## src/rtl/sync_event_arbiter.sv

```systemverilog
// Async-input event controller: per-channel two-flop synchronizer and debouncer, with
// round-robin queuing of debounced level changes onto one valid/ready record stream.

module sync2ps (
  input  logic clk,
  input  logic rst,
  input  logic d,
  output logic q
);

  logic meta_q;

  always_ff @(posedge clk) begin
    if (rst) begin
      meta_q <= 1'b0;
      q      <= 1'b0;
    end else begin
      meta_q <= d;
      q      <= meta_q;
    end
  end

endmodule

module sync_event_arbiter #(
  parameter int unsigned N        = 4,
  parameter int unsigned DEBOUNCE = 3
) (
  input  logic                 clk,
  input  logic                 rst,
  input  logic [N-1:0]         async_in,
  input  logic [N-1:0]         en,
  output logic                 ev_valid,
  input  logic                 ev_ready,
  output logic [$clog2(N)-1:0] ev_chan,
  output logic                 ev_rise,
  output logic [N-1:0]         level,
  output logic [N-1:0]         overflow,
  input  logic [N-1:0]         ovf_clr
);

  localparam int unsigned CW = $clog2(N);
  localparam int unsigned DW = $clog2(DEBOUNCE + 1);
  localparam logic [DW-1:0] CntLast = DW'(DEBOUNCE - 1);

  localparam logic [0:0] StEmpty = 1'b0;
  localparam logic [0:0] StHold  = 1'b1;

  logic [N-1:0]    s;
  logic [DW-1:0]   cnt_q [N];
  logic [DW-1:0]   cnt_d [N];
  logic [N-1:0]    level_q, level_d;
  logic [N-1:0]    toggle;
  logic [N-1:0]    pend_q, pend_d;
  logic [N-1:0]    dir_q, dir_d;
  logic [N-1:0]    ovf_q, ovf_d;
  logic [CW-1:0]   ptr_q, ptr_d;
  logic [0:0]      state_q, state_d;
  logic [CW-1:0]   chan_q, chan_d;
  logic            rise_q, rise_d;
  logic            found;
  logic [CW-1:0]   pick;
  logic            load;
  logic            take;

  for (genvar i = 0; i < N; i++) begin : g_sync
    sync2ps u_sync (
      .clk (clk),
      .rst (rst),
      .d   (async_in[i]),
      .q   (s[i])
    );
  end

  // Debounce: a new synchronized value must persist DEBOUNCE cycles before level follows.
  always_comb begin
    level_d = level_q;
    toggle  = '0;
    for (int i = 0; i < N; i++) begin
      cnt_d[i] = '0;
      if (s[i] != level_q[i]) begin
        if (cnt_q[i] == CntLast) begin
          level_d[i] = ~level_q[i];
          toggle[i]  = 1'b1;
        end else begin
          cnt_d[i] = cnt_q[i] + DW'(1);
        end
      end
    end
  end

  // Round-robin search starts just after the last granted channel.
  always_comb begin
    int unsigned idx;
    found = 1'b0;
    pick  = ptr_q;
    for (int unsigned k = 1; k <= N; k++) begin
      idx = (32'(ptr_q) + k) % N;
      if (!found && pend_q[idx]) begin
        found = 1'b1;
        pick  = CW'(idx);
      end
    end
  end

  assign load = (state_q == StEmpty) || ev_ready;
  assign take = load && found;

  always_comb begin
    state_d = state_q;
    chan_d  = chan_q;
    rise_d  = rise_q;
    ptr_d   = ptr_q;
    if (load) begin
      if (found) begin
        state_d = StHold;
        chan_d  = pick;
        rise_d  = dir_q[pick];
        ptr_d   = pick;
      end else begin
        state_d = StEmpty;
      end
    end
  end

  // A change arriving while the slot is being drained refills it instead of overflowing.
  always_comb begin
    logic taken;
    pend_d = pend_q;
    dir_d  = dir_q;
    ovf_d  = ovf_q & ~ovf_clr;
    for (int i = 0; i < N; i++) begin
      taken = take && (pick == CW'(i));
      if (taken) begin
        pend_d[i] = 1'b0;
      end
      if (toggle[i] && en[i]) begin
        if (!pend_q[i] || taken) begin
          pend_d[i] = 1'b1;
          dir_d[i]  = level_d[i];
        end else begin
          ovf_d[i] = 1'b1;
        end
      end
    end
  end

  always_ff @(posedge clk) begin
    if (rst) begin
      for (int i = 0; i < N; i++) begin
        cnt_q[i] <= '0;
      end
      level_q <= '0;
      pend_q  <= '0;
      dir_q   <= '0;
      ovf_q   <= '0;
      ptr_q   <= CW'(N - 1);
      state_q <= StEmpty;
      chan_q  <= '0;
      rise_q  <= 1'b0;
    end else begin
      for (int i = 0; i < N; i++) begin
        cnt_q[i] <= cnt_d[i];
      end
      level_q <= level_d;
      pend_q  <= pend_d;
      dir_q   <= dir_d;
      ovf_q   <= ovf_d;
      ptr_q   <= ptr_d;
      state_q <= state_d;
      chan_q  <= chan_d;
      rise_q  <= rise_d;
    end
  end

  assign ev_valid = (state_q == StHold);
  assign ev_chan  = chan_q;
  assign ev_rise  = rise_q;
  assign level    = level_q;
  assign overflow = ovf_q;

endmodule

```

## config.mk

```make
export PLATFORM = asap7
export DESIGN_NAME = sync_event_arbiter
export DESIGN_NICKNAME = d
export VERILOG_FILES = /design/src/rtl/sync_event_arbiter.sv
export SDC_FILE = /design/constraint.sdc
export NUM_CORES = 1
export LEC_CHECK = 0
export ABC_AREA = 1
export BUFFER_PORTS_ARGS = -buffer_cell BUFx3_ASAP7_75t_R
export CAP_MARGIN = 20
export CORE_MARGIN = 2.5
export CORE_UTILIZATION = 40
export CORNER = WC
export CTS_CLUSTER_DIAMETER = 40
export CTS_CLUSTER_SIZE = 14
export DETAILED_ROUTE_END_ITERATION = 7
export PLACE_DENSITY = 0.7
export SLEW_MARGIN = 30
export SYNTH_ARGS = -nofsm -noshare
export SYNTH_HDL_FRONTEND = slang
export SYNTH_SLANG_ARGS = --single-unit
```

## constraint.sdc

```tcl
# times in ps, capacitances in fF
create_clock -name clk -period 735 [get_ports clk]
set_input_delay 0 -clock clk [delete_from_list [all_inputs] [get_ports clk]]
set_output_delay 0 -clock clk [all_outputs]
set_load 5 [all_outputs]
```

==> metrics, run 1 <==
ant diodes 0; Synth area leaders DFFHQNx1 (38%), NOR2x1 (8.2%), AOI21x1 (6.9%), OAI21x1 (6.5%), INVx1 (5.1%); die height 13.5 um; synthesized area per cell 0.127 sq um; Multi-input gate area 15.5 sq um; DR WL/cell 1.39 um; Hold Startpoint ovf_clr[0]; CTS Buf Count 5; Worst Setup SP ptr_q[0]$_SDFFE_PP1P_; Port Buffer Count 26; Mapped Cells 227; Yosys cell types 25; die footprint 182 sq um; critical path's slowest cell DFFHQNx1; via density per instance 5.33; Die W 13.5 um; clock slew at reported path FFs 49 ps; Register Area 11.1 sq um; Layout Nets 304; sequential fraction of the synthesis area 38.4%; CP arrival 678 ps; Worst Max-Slew Pin Slew 128 ps; most common cell in the netlist DFFHQNx1; Synth async-reset ratio 0%; first-pass GRT wire length 821 um; GR Util All Layers 3.41%; status finished, final reports clean; Max-cap violations 0; worst clock skew 8.88 ps; synth cell count leaders DFFHQNx1 (38), INVx1 (34), NOR2x1 (27); Slew HR 60.0%; Hold Vio Cnt, Final 0; largest net degree at the start of global routing 16; Fmax 1620 MHz; H-tree levels 2; fin. max-slew vios 0; area grow syn2layout 23.5%; antenna viol nets, final 0; Post-synth top flop DFFHQNx1; RSZ-0062 raised after global routing false; Leakage 495 nW; Hold/Removal Path Class input port to register; worst path required time 795 ps; DR iter-0 viols 21; core area 68.2 sq um; Overflow after GRT 0; hpwl dp 377 um; syn_nets 242; Placement Cell Area 32.4 sq um; cell area after synthesis 28.9 sq um; vias in the first global route 1904; Tcrit/Tclk final 84.1%; DRC viols 0; final setup violation count 0; fill count 367; Worst-Skew Late Latency 78 ps; critical path class register to register; Yosys warning count 1; initial core utilization 42.3%; fin crit period 618 ps; Setup TNS 0 ps; CP Capture Type register; Max IR drop VDD 542 uV; Yosys top cell area share 38.4%; final WL 485 um; CP Max Fanout 6; Root Buffer BUFx2; area leader, netlist DFFHQNx1; CTS tree done; Detailed Routing Iterations Pass 1 3; Pwr Density 2340 nW/um^2; # rows 30; RR Startpoint ptr_q[0]$_SDFFE_PP1P_; GPL Wtd Cong 0.520; I/O pin count 27; Finished Cell Area 35.7 sq um; Setup Buffers After CTS 0; slowest cell delay on critical path 118 ps; Seq cells post-synth 38; Worst setup SP type register; CP cell instances BUFx3, BUFx3, INVx2, NOR2x2, OAI21x1, OAI21x1, INVx2, NAND3x2, NAND2x2, INVx2, AOI21x1, OAI21x1, AOI21x1, BUFx2; share of layout cells above drive strength 1 38.6%; fin util 52.3%; Vias 1864; clk sink count 38; CTS Buffer Depth 2
[area by class of cell]
cell class              instances  share of cell area (%)
multi-input cells             145                    43.5
flip-flops and latches         38                    31.1
repair buffers                 61                    13.6
well taps                      60                    4.91
inverters                      38                    4.82
clock buffers                   8                    2.13
[power by group]
part	total [mW]	switching (mW)	internal [mW]
combinational	0.00646	0.00238	0.00370
sequential	0.0489	0.000383	0.0484
clock	0.0282	0.0153	0.0128
total	0.0835	0.0181	0.0649
[metrics by stage]
stage	std cells	total power [mW]	worst slack (ps)	hold slack, ps
after floorplan	227	0.0536	248	11.0
after global placement	308	0.0553	142	34.8
after detailed placement	308	0.0553	129	35.1
after CTS	346	0.0837	110	1.37
after global routing	350	0.0857	87.3	0.681
final	350	0.0835	117	4.25
[flip-flops by register name (all words and copies together) (netlist names)]
register / count
cnt_q: 8
dir_q: 4
g_sync.u_sync.meta_q: 4
g_sync.u_sync.q: 4
level: 4
overflow: 4
pend_q: 4
ev_chan: 2
ptr_q: 2
ev_rise: 1
ev_valid: 1
[cells by family after synthesis]
kind of cell | Yosys count | share of synthesized area (%)
AOI/OAI and AO/OA | 56 | 22.0
xor gates and xnor gates | 5 | 2.83
buffers and inverters | 44 | 7.98
DFF | 38 | 38.4
and+or+nand+nor | 84 | 28.8
[timing repair]
action                                  4_1_cts  5_1_grt
endpoints found under the hold margin        24        2
endpoints found under the setup margin        0        0
hold buffers                                 30        2
resized for setup                             0        0
[cells in the final DEF, fill, tap and decap left out, drive strengths merged]
cell    count
BUF        69
DFFHQN     38
INV        38
NOR2       30
NAND2      18
AOI21      17
OAI21      16
AND2       15
OA21       12
AND3       11
AO21        7
NAND3       6
XOR2        5
AND4        3
AOI211      1
NOR3        1
AO31        1
AOI22       1
OA211       1
[path summary, 6_finish.rpt]
path / end / slack (ps) / depth (start not counted)
hold reg to reg: g_sync[1].u_sync.q$_SDFF_PP0_ / 67 / 1
hold / removal: overflow[0]$_SDFF_PP0_ / 4 / 5
setup reg to reg: dir_q[2]$_SDFFE_PP0P_ / 117 / 14
setup / recovery: dir_q[2]$_SDFFE_PP0P_ / 117 / 14
[worst max-delay path: cells and delay by family, from the launching register on]
family	cells	cell delay, ps
flip-flops	1	118
AO/OA/AOI/OAI	5	152
buffers and inverters	6	232
AND/OR/NAND/NOR	3	96
[per-layer routing]
metal	routed length (um)	share of wire, %	GRT usage (%)	up-vias
M1	-	-	-	841
M2	176	36	6.21	943
M3	244	50	7.17	58
M4	45	9.3	1.97	22
M5	18	3.7	1.20	0
M6	0	0	0	0
M7	0	0	0	-
No activity file was read; power rests on OpenSTA's default activity.
==> run 2, diff against run 1 <==
Settings changed: PLACE_DENSITY 0.7 to 0.72.
Clock period 735 ps to 545 ps, I/O delays scaled along.
==> run 2 against run 1 <==
Effect of this change: sequential cell count stayed put; setup slack worse by 98 ps; first-iteration DRC count is 33% higher; final cell count is 1.4% higher; via count is 4.8% higher.
==> metrics, run 2 (synthesis gave the netlist of run 1 again) <==
status finished, final reports clean (unchanged); RSZ-0062 raised after global routing false (unchanged); Vias 1954 (was 1864); CP Max Fanout 8 (was 6); GPL Wtd Cong 0.541 (was 0.520); initial core utilization 42.3% (unchanged); CP Capture Type register (unchanged); commonest non-fill, non-tap cell in the layout BUFx2 (unchanged); Worst-Skew Late Latency 79 ps (was 78 ps); final setup violation count 0 (unchanged); Reg power frac 55.0% (was 58.5%); worst path required time 602 ps (was 795 ps); CTS Buffer Depth 2 (unchanged); Root Buffer BUFx2 (unchanged); final WL 490 um (was 485 um); DR WL M4 42 um (was 45 um); worst clock skew 8.66 ps (was 8.88 ps); critical path class register to register (unchanged); cell total after placement 313 (was 308); fill count 328 (was 367); Hold Vio Cnt, Final 0 (unchanged); Setup TNS 0 ps (unchanged); # rows 30 (unchanged); worst setup margin 19.2 ps (was 117 ps); Comb power frac 7.3% (was 7.7%); fin. max-slew vios 0 (unchanged); Switch Pwr 0.0252 mW (was 0.0181 mW); DR iter-0 viols 28 (was 21); commonest non-fill, non-tap cells in the layout BUFx2 (45), DFFHQNx1 (38), INVx1 (33), NOR2x1 (27), BUFx3 (27) (was BUFx2 (39), DFFHQNx1 (38), INVx1 (34), BUFx3 (28), NOR2x1 (27)); clk sink count 38 (unchanged); share of layout cells above drive strength 1 40.0% (was 38.6%); Fmax 1900 MHz (was 1620 MHz); I/O pin count 27 (unchanged); Top Layer Used M5 (unchanged); Sw Ratio 21.0% (was 21.7%); DRC viols 0 (unchanged); M3 WL 242 um (was 244 um); Overflow after GRT 0 (unchanged); hpwl dp 383 um (was 377 um); Max-cap violations 0 (unchanged); via density per instance 5.50 (was 5.33); number of flip-flops in the largest register 8 (unchanged); internal power 0.0941 mW (was 0.0649 mW); DRT M2 WL 184 um (was 176 um); Die W 13.5 um (unchanged); first-pass GRT wire length 837 um (was 821 um); die footprint 182 sq um (unchanged); Clock power frac 37.7% (was 33.7%); Largest Register cnt_q (unchanged); Max IR drop VDD 1220 uV (was 542 uV); Hold/Removal Path Class input port to register (unchanged); H-tree levels 2 (unchanged); Slew HR 62.5% (was 60.0%); fin crit period 526 ps (was 618 ps); die height 13.5 um (unchanged); CP arrival 582 ps (was 678 ps); Detailed Routing Iterations Pass 1 2 (was 3); largest net degree at the start of global routing 25 (was 16); clock slew at reported path FFs 54 ps (was 49 ps); CTS Buf Count 5 (unchanged); Worst setup SP type register (unchanged); vias in the first global route 1907 (was 1904); DR WL/cell 1.38 um (was 1.39 um); Worst Max-Slew Pin Slew 120 ps (was 128 ps); Setup WS pre-CTS 14.9 ps (was 129 ps); area grow syn2layout 25.4% (was 23.5%); fin util 53.1% (was 52.3%); antenna viol nets, final 0 (unchanged); Leakage 506 nW (was 495 nW); Tcrit/Tclk final 96.5% (was 84.1%); Port Buffer Count 26 (unchanged); ant diodes 0 (unchanged); Pwr Density 3310 nW/um^2 (was 2340 nW/um^2); GR Util All Layers 3.44% (was 3.41%); Layout Nets 309 (was 304); Final Instance Count excl. Fillers 355 (was 350); CTS tree done (unchanged); core area 68.2 sq um (unchanged)
-- run 2: final timing paths --
kind | depth (start not counted) | endpoint | slack, ps | start
hold reg to reg | 1 | g_sync[2].u_sync.q$_SDFF_PP0_ | 72 | g_sync[2].u_sync.meta_q$_SDFF_PP0_
setup / recovery | 10 | overflow[3]$_SDFF_PP0_ | 19 | ptr_q[0]$_SDFFE_PP1P_
hold / removal | 4 | pend_q[0]$_SDFF_PP0_ | 7 | en[0]
setup reg to reg | 10 | overflow[3]$_SDFF_PP0_ | 19 | ptr_q[0]$_SDFFE_PP1P_
-- run 2: routing by layer --
layer,track usage (%),up-vias
M1,-,852
M2,6.80,1021
M3,6.98,63
M4,1.82,18
M5,1.11,0
M6,0,0
M7,0,-
-- run 2: per-stage QoR --
| step | power (mW) | hold slack [ps] | area (sq um) |
|---|---|---|---|
| floorplan | 0.0721 | 11.0 | 28.9 |
| global placement | 0.0743 | 34.8 | 32.8 |
| detailed placement | 0.0744 | 35.0 | 32.8 |
| CTS | 0.120 | 0.0163 | 35.8 |
| global route | 0.123 | 4.41 | 36.2 |
| finish | 0.120 | 6.84 | 36.2 |
-- run 2: final cells by class --
type	instances	area [sq um]	area share [%]
repair buffers	66	5.21	14.4
clock inverters	1	0.0729	0.201
clock buffers	7	0.875	2.42
well taps	60	1.75	4.83
multi-input cells	145	15.5	42.8
flip-flops and latches	38	11.1	30.6
inverters	38	1.74	4.79
-- run 2: power groups by stage --
| stage | Combinational (mW) | Sequential, mW | Clock (mW) |
|---|---|---|---|
| 2_1_floorplan | 0.00349 | 0.0687 | 0 |
| 3_3_place_gp | 0.00561 | 0.0687 | 0 |
| 3_5_place_dp | 0.00565 | 0.0687 | 0 |
| 4_1_cts | 0.00828 | 0.0659 | 0.0456 |
| 5_1_grt | 0.00926 | 0.0660 | 0.0474 |
| 6_report | 0.00879 | 0.0659 | 0.0452 |
-- run 2: timing repair --
item	4_1_cts	5_1_grt
hold endpoints to repair	24	5
hold buffers	28	5
gates resized for setup	0	0
setup buffers	0	1
setup endpoints to repair	0	5
-- run 2: worst max-delay path, stage by stage, from the launching register on --
cell,delay [ps]
DFFHQNx1,119
BUFx3,61
NOR2x2,23
NOR2x1,34
NAND2x2,40
NOR2x1,29
OAI21x1,40
OAI21x1,47
AOI21x1,44
AO21x1,36
AND2x2,28
==> run 3, diff against run 2 <==
Settings changed: CORE_UTILIZATION 40 to 24, PLACE_DENSITY 0.72 to 0.53.
==> run 3 against run 2 <==
Effect of this change: register-to-register slack worse by 2 ps; fmax decreased by 0.42%; combinational power fell by 5.6%; final cell count grew 3.7%; critical path depth decreased by 1; clock-buffer cell count is 1 lower; sequential cell count is the same.
==> metrics, run 3 (synthesis gave the netlist of run 1 again) <==
status finished, final reports clean (unchanged); worst setup margin 17.0 ps (was 19.2 ps); Switch Pwr 0.0228 mW (was 0.0252 mW); RR Startpoint ptr_q[0]$_SDFFE_PP1P_ (unchanged); Leakage 498 nW (was 506 nW); share of layout cells above drive strength 1 39.0% (was 40.0%); Root Buffer BUFx4 (was BUFx2); Worst Max-Slew Pin Slew 125 ps (was 120 ps); cell mode on critical path OAI21x1; antenna viol nets, final 0 (unchanged); Comb power frac 7.6% (was 7.3%); CP arrival 589 ps (was 582 ps); Fmax 1890 MHz (was 1900 MHz); CP Max Fanout 6 (was 8); Hold Vio Cnt, Final 0 (unchanged); Finished Cell Area 36.2 sq um (about the same); DR iter-0 viols 33 (was 28); DRC viols 0 (unchanged); ant diodes 0 (unchanged); Worst path top cell family by delay compound AO/OA/AOI/OAI gates (unchanged); Hold Startpoint ovf_clr[2] (was en[0]); Hold/Removal Path Class input port to register (unchanged); Setup WS pre-CTS 15.9 ps (was 14.9 ps); area grow syn2layout 25.3% (was 25.4%); number of flip-flops in the largest register 8 (unchanged); Max-cap violations 0 (unchanged); fin crit period 528 ps (was 526 ps); commonest non-fill, non-tap cell in the layout DFFHQNx1 (was BUFx2); RSZ-0062 raised after global routing false (unchanged); CTS Buf Count 5 (unchanged); final WL 526 um (was 490 um); fin. max-slew vios 0 (unchanged); Layout Nets 306 (was 309); slowest cell delay on critical path 109 ps (was 119 ps); hold endpoint overflow[2]$_SDFF_PP0_ (was pend_q[0]$_SDFF_PP0_); Vias 1914 (was 1954); Slew HR 61.0% (was 62.5%); Final Hold Slack 7.31 ps (was 6.84 ps); hpwl dp 414 um (was 383 um); commonest non-fill, non-tap cells in the layout DFFHQNx1 (38), BUFx2 (36), INVx1 (33), NOR2x1 (27), BUFx3 (27) (was BUFx2 (45), DFFHQNx1 (38), INVx1 (33), NOR2x1 (27), BUFx3 (27)); Worst setup SP type register (unchanged); critical path class register to register (unchanged); via density per instance 5.20 (was 5.50); die height 16.0 um (was 13.5 um); Port Buffer Count 26 (unchanged); R2R cell count 9 (was 10); Sw Ratio 20.9% (was 21.0%); core area 115 sq um (was 68.2 sq um); cell total after placement 333 (was 313); Placement Cell Area 33.4 sq um (was 32.8 sq um); hold depth 5 (was 4); DR WL/cell 1.43 um (was 1.38 um); Largest Register cnt_q (unchanged); GPL Wtd Cong 0.531 (was 0.541); Overflow after GRT 0 (unchanged); critical path's slowest cell DFFHQNx1 (unchanged); initial core utilization 25.1% (was 42.3%); CP cell instances BUFx2, XOR2x1, OAI21x1, OAI21x1, OAI21x1, OAI21x1, AOI21x1, AO21x1, AND2x2 (was BUFx3, NOR2x2, NOR2x1, NAND2x2, NOR2x1, OAI21x1, OAI21x1, AOI21x1, AO21x1, AND2x2); H-tree levels 2 (unchanged); Final Instance Count excl. Fillers 368 (was 355); first-pass GRT wire length 876 um (was 837 um); die footprint 255 sq um (was 182 sq um); Clock power frac 31.8% (was 37.7%); fin util 31.5% (was 53.1%); clock slew at reported path FFs 31 ps (was 54 ps); CP Capture Type register (unchanged); GR Util All Layers 2.57% (was 3.44%); worst clock skew 4.14 ps (was 8.66 ps); reg-to-reg endpoint overflow[3]$_SDFF_PP0_ (unchanged); Max IR drop VDD 1060 uV (was 1220 uV); internal power 0.0860 mW (was 0.0941 mW); FF-to-FF setup slack 17 ps (was 19 ps); Detailed Routing Iterations Pass 1 2 (unchanged); Reg power frac 60.6% (was 55.0%); Worst-Skew Late Latency 78 ps (was 79 ps); I/O pin count 27 (unchanged); Die W 16.0 um (was 13.5 um); final setup violation count 0 (unchanged); CTS Buffer Depth 2 (unchanged); total power 0.109 mW (was 0.120 mW); Pwr Density 3020 nW/um^2 (was 3310 nW/um^2); Setup TNS 0 ps (unchanged); vias in the first global route 1854 (was 1907); Tcrit/Tclk final 96.9% (was 96.5%); # rows 39 (was 30); CTS tree done (unchanged); clk sink count 38 (unchanged); largest net degree at the start of global routing 25 (unchanged); buffers and inverters on the worst path 1 (unchanged); worst path required time 606 ps (was 602 ps)
-- run 3: power by group through the flow --
stage / sequential [mW] / clock, mW / combinational [mW]
finish: 0.0662 / 0.0348 / 0.00830
global route: 0.0662 / 0.0381 / 0.00883
CTS: 0.0662 / 0.0360 / 0.00834
detailed placement: 0.0687 / 0 / 0.00576
global placement: 0.0687 / 0 / 0.00572
floorplan: 0.0687 / 0 / 0.00349
-- run 3: worst max-delay path by stage --
| stage | to | slack [ps] | depth (start not counted) | startpoint |
|---|---|---|---|---|
| 3_3_place_gp | overflow[3]$_SDFF_PP0_ | 22 | 9 | ptr_q[0]$_SDFFE_PP1P_ |
| 5_1_grt | overflow[3]$_SDFF_PP0_ | 2 | 9 | ptr_q[0]$_SDFFE_PP1P_ |
| 2_1_floorplan | overflow[3]$_SDFF_PP0_ | 58 | 9 | ptr_q[0]$_SDFFE_PP1P_ |
| 6_report | overflow[3]$_SDFF_PP0_ | 17 | 9 | ptr_q[0]$_SDFFE_PP1P_ |
| 3_5_place_dp | overflow[3]$_SDFF_PP0_ | 16 | 9 | ptr_q[0]$_SDFFE_PP1P_ |
| 4_1_cts | overflow[3]$_SDFF_PP0_ | 14 | 9 | ptr_q[0]$_SDFFE_PP1P_ |
-- run 3: area by class of cell --
cell class              instances  area, sq um
fillers                       545         78.7
multi-input cells             145         15.5
flip-flops and latches         38         11.1
repair buffers                 63         4.99
well taps                      78         2.27
inverters                      38         1.74
clock buffers                   6        0.627
-- run 3: metal layers --
layer  up-vias  wire length [um]  track usage, %
M3          60               235            4.68
M1         843                 -               -
M7           -                 0               0
M6           0                 0               0
M2         995               228            5.76
M5           0                14           0.763
M4          16                47            1.37
-- run 3: worst min-delay path: stages --
cell and delay (ps):
BUFx2 19, BUFx3 21, BUFx2 23, NOR2x1 11, OA21x2 34
-- run 3: what timing repair did --
item	CTS	global route
resized for setup	0	1
endpoints found under the setup margin	0	2
setup buffers	0	1
hold buffers	27	1
hold endpoints to repair	24	1
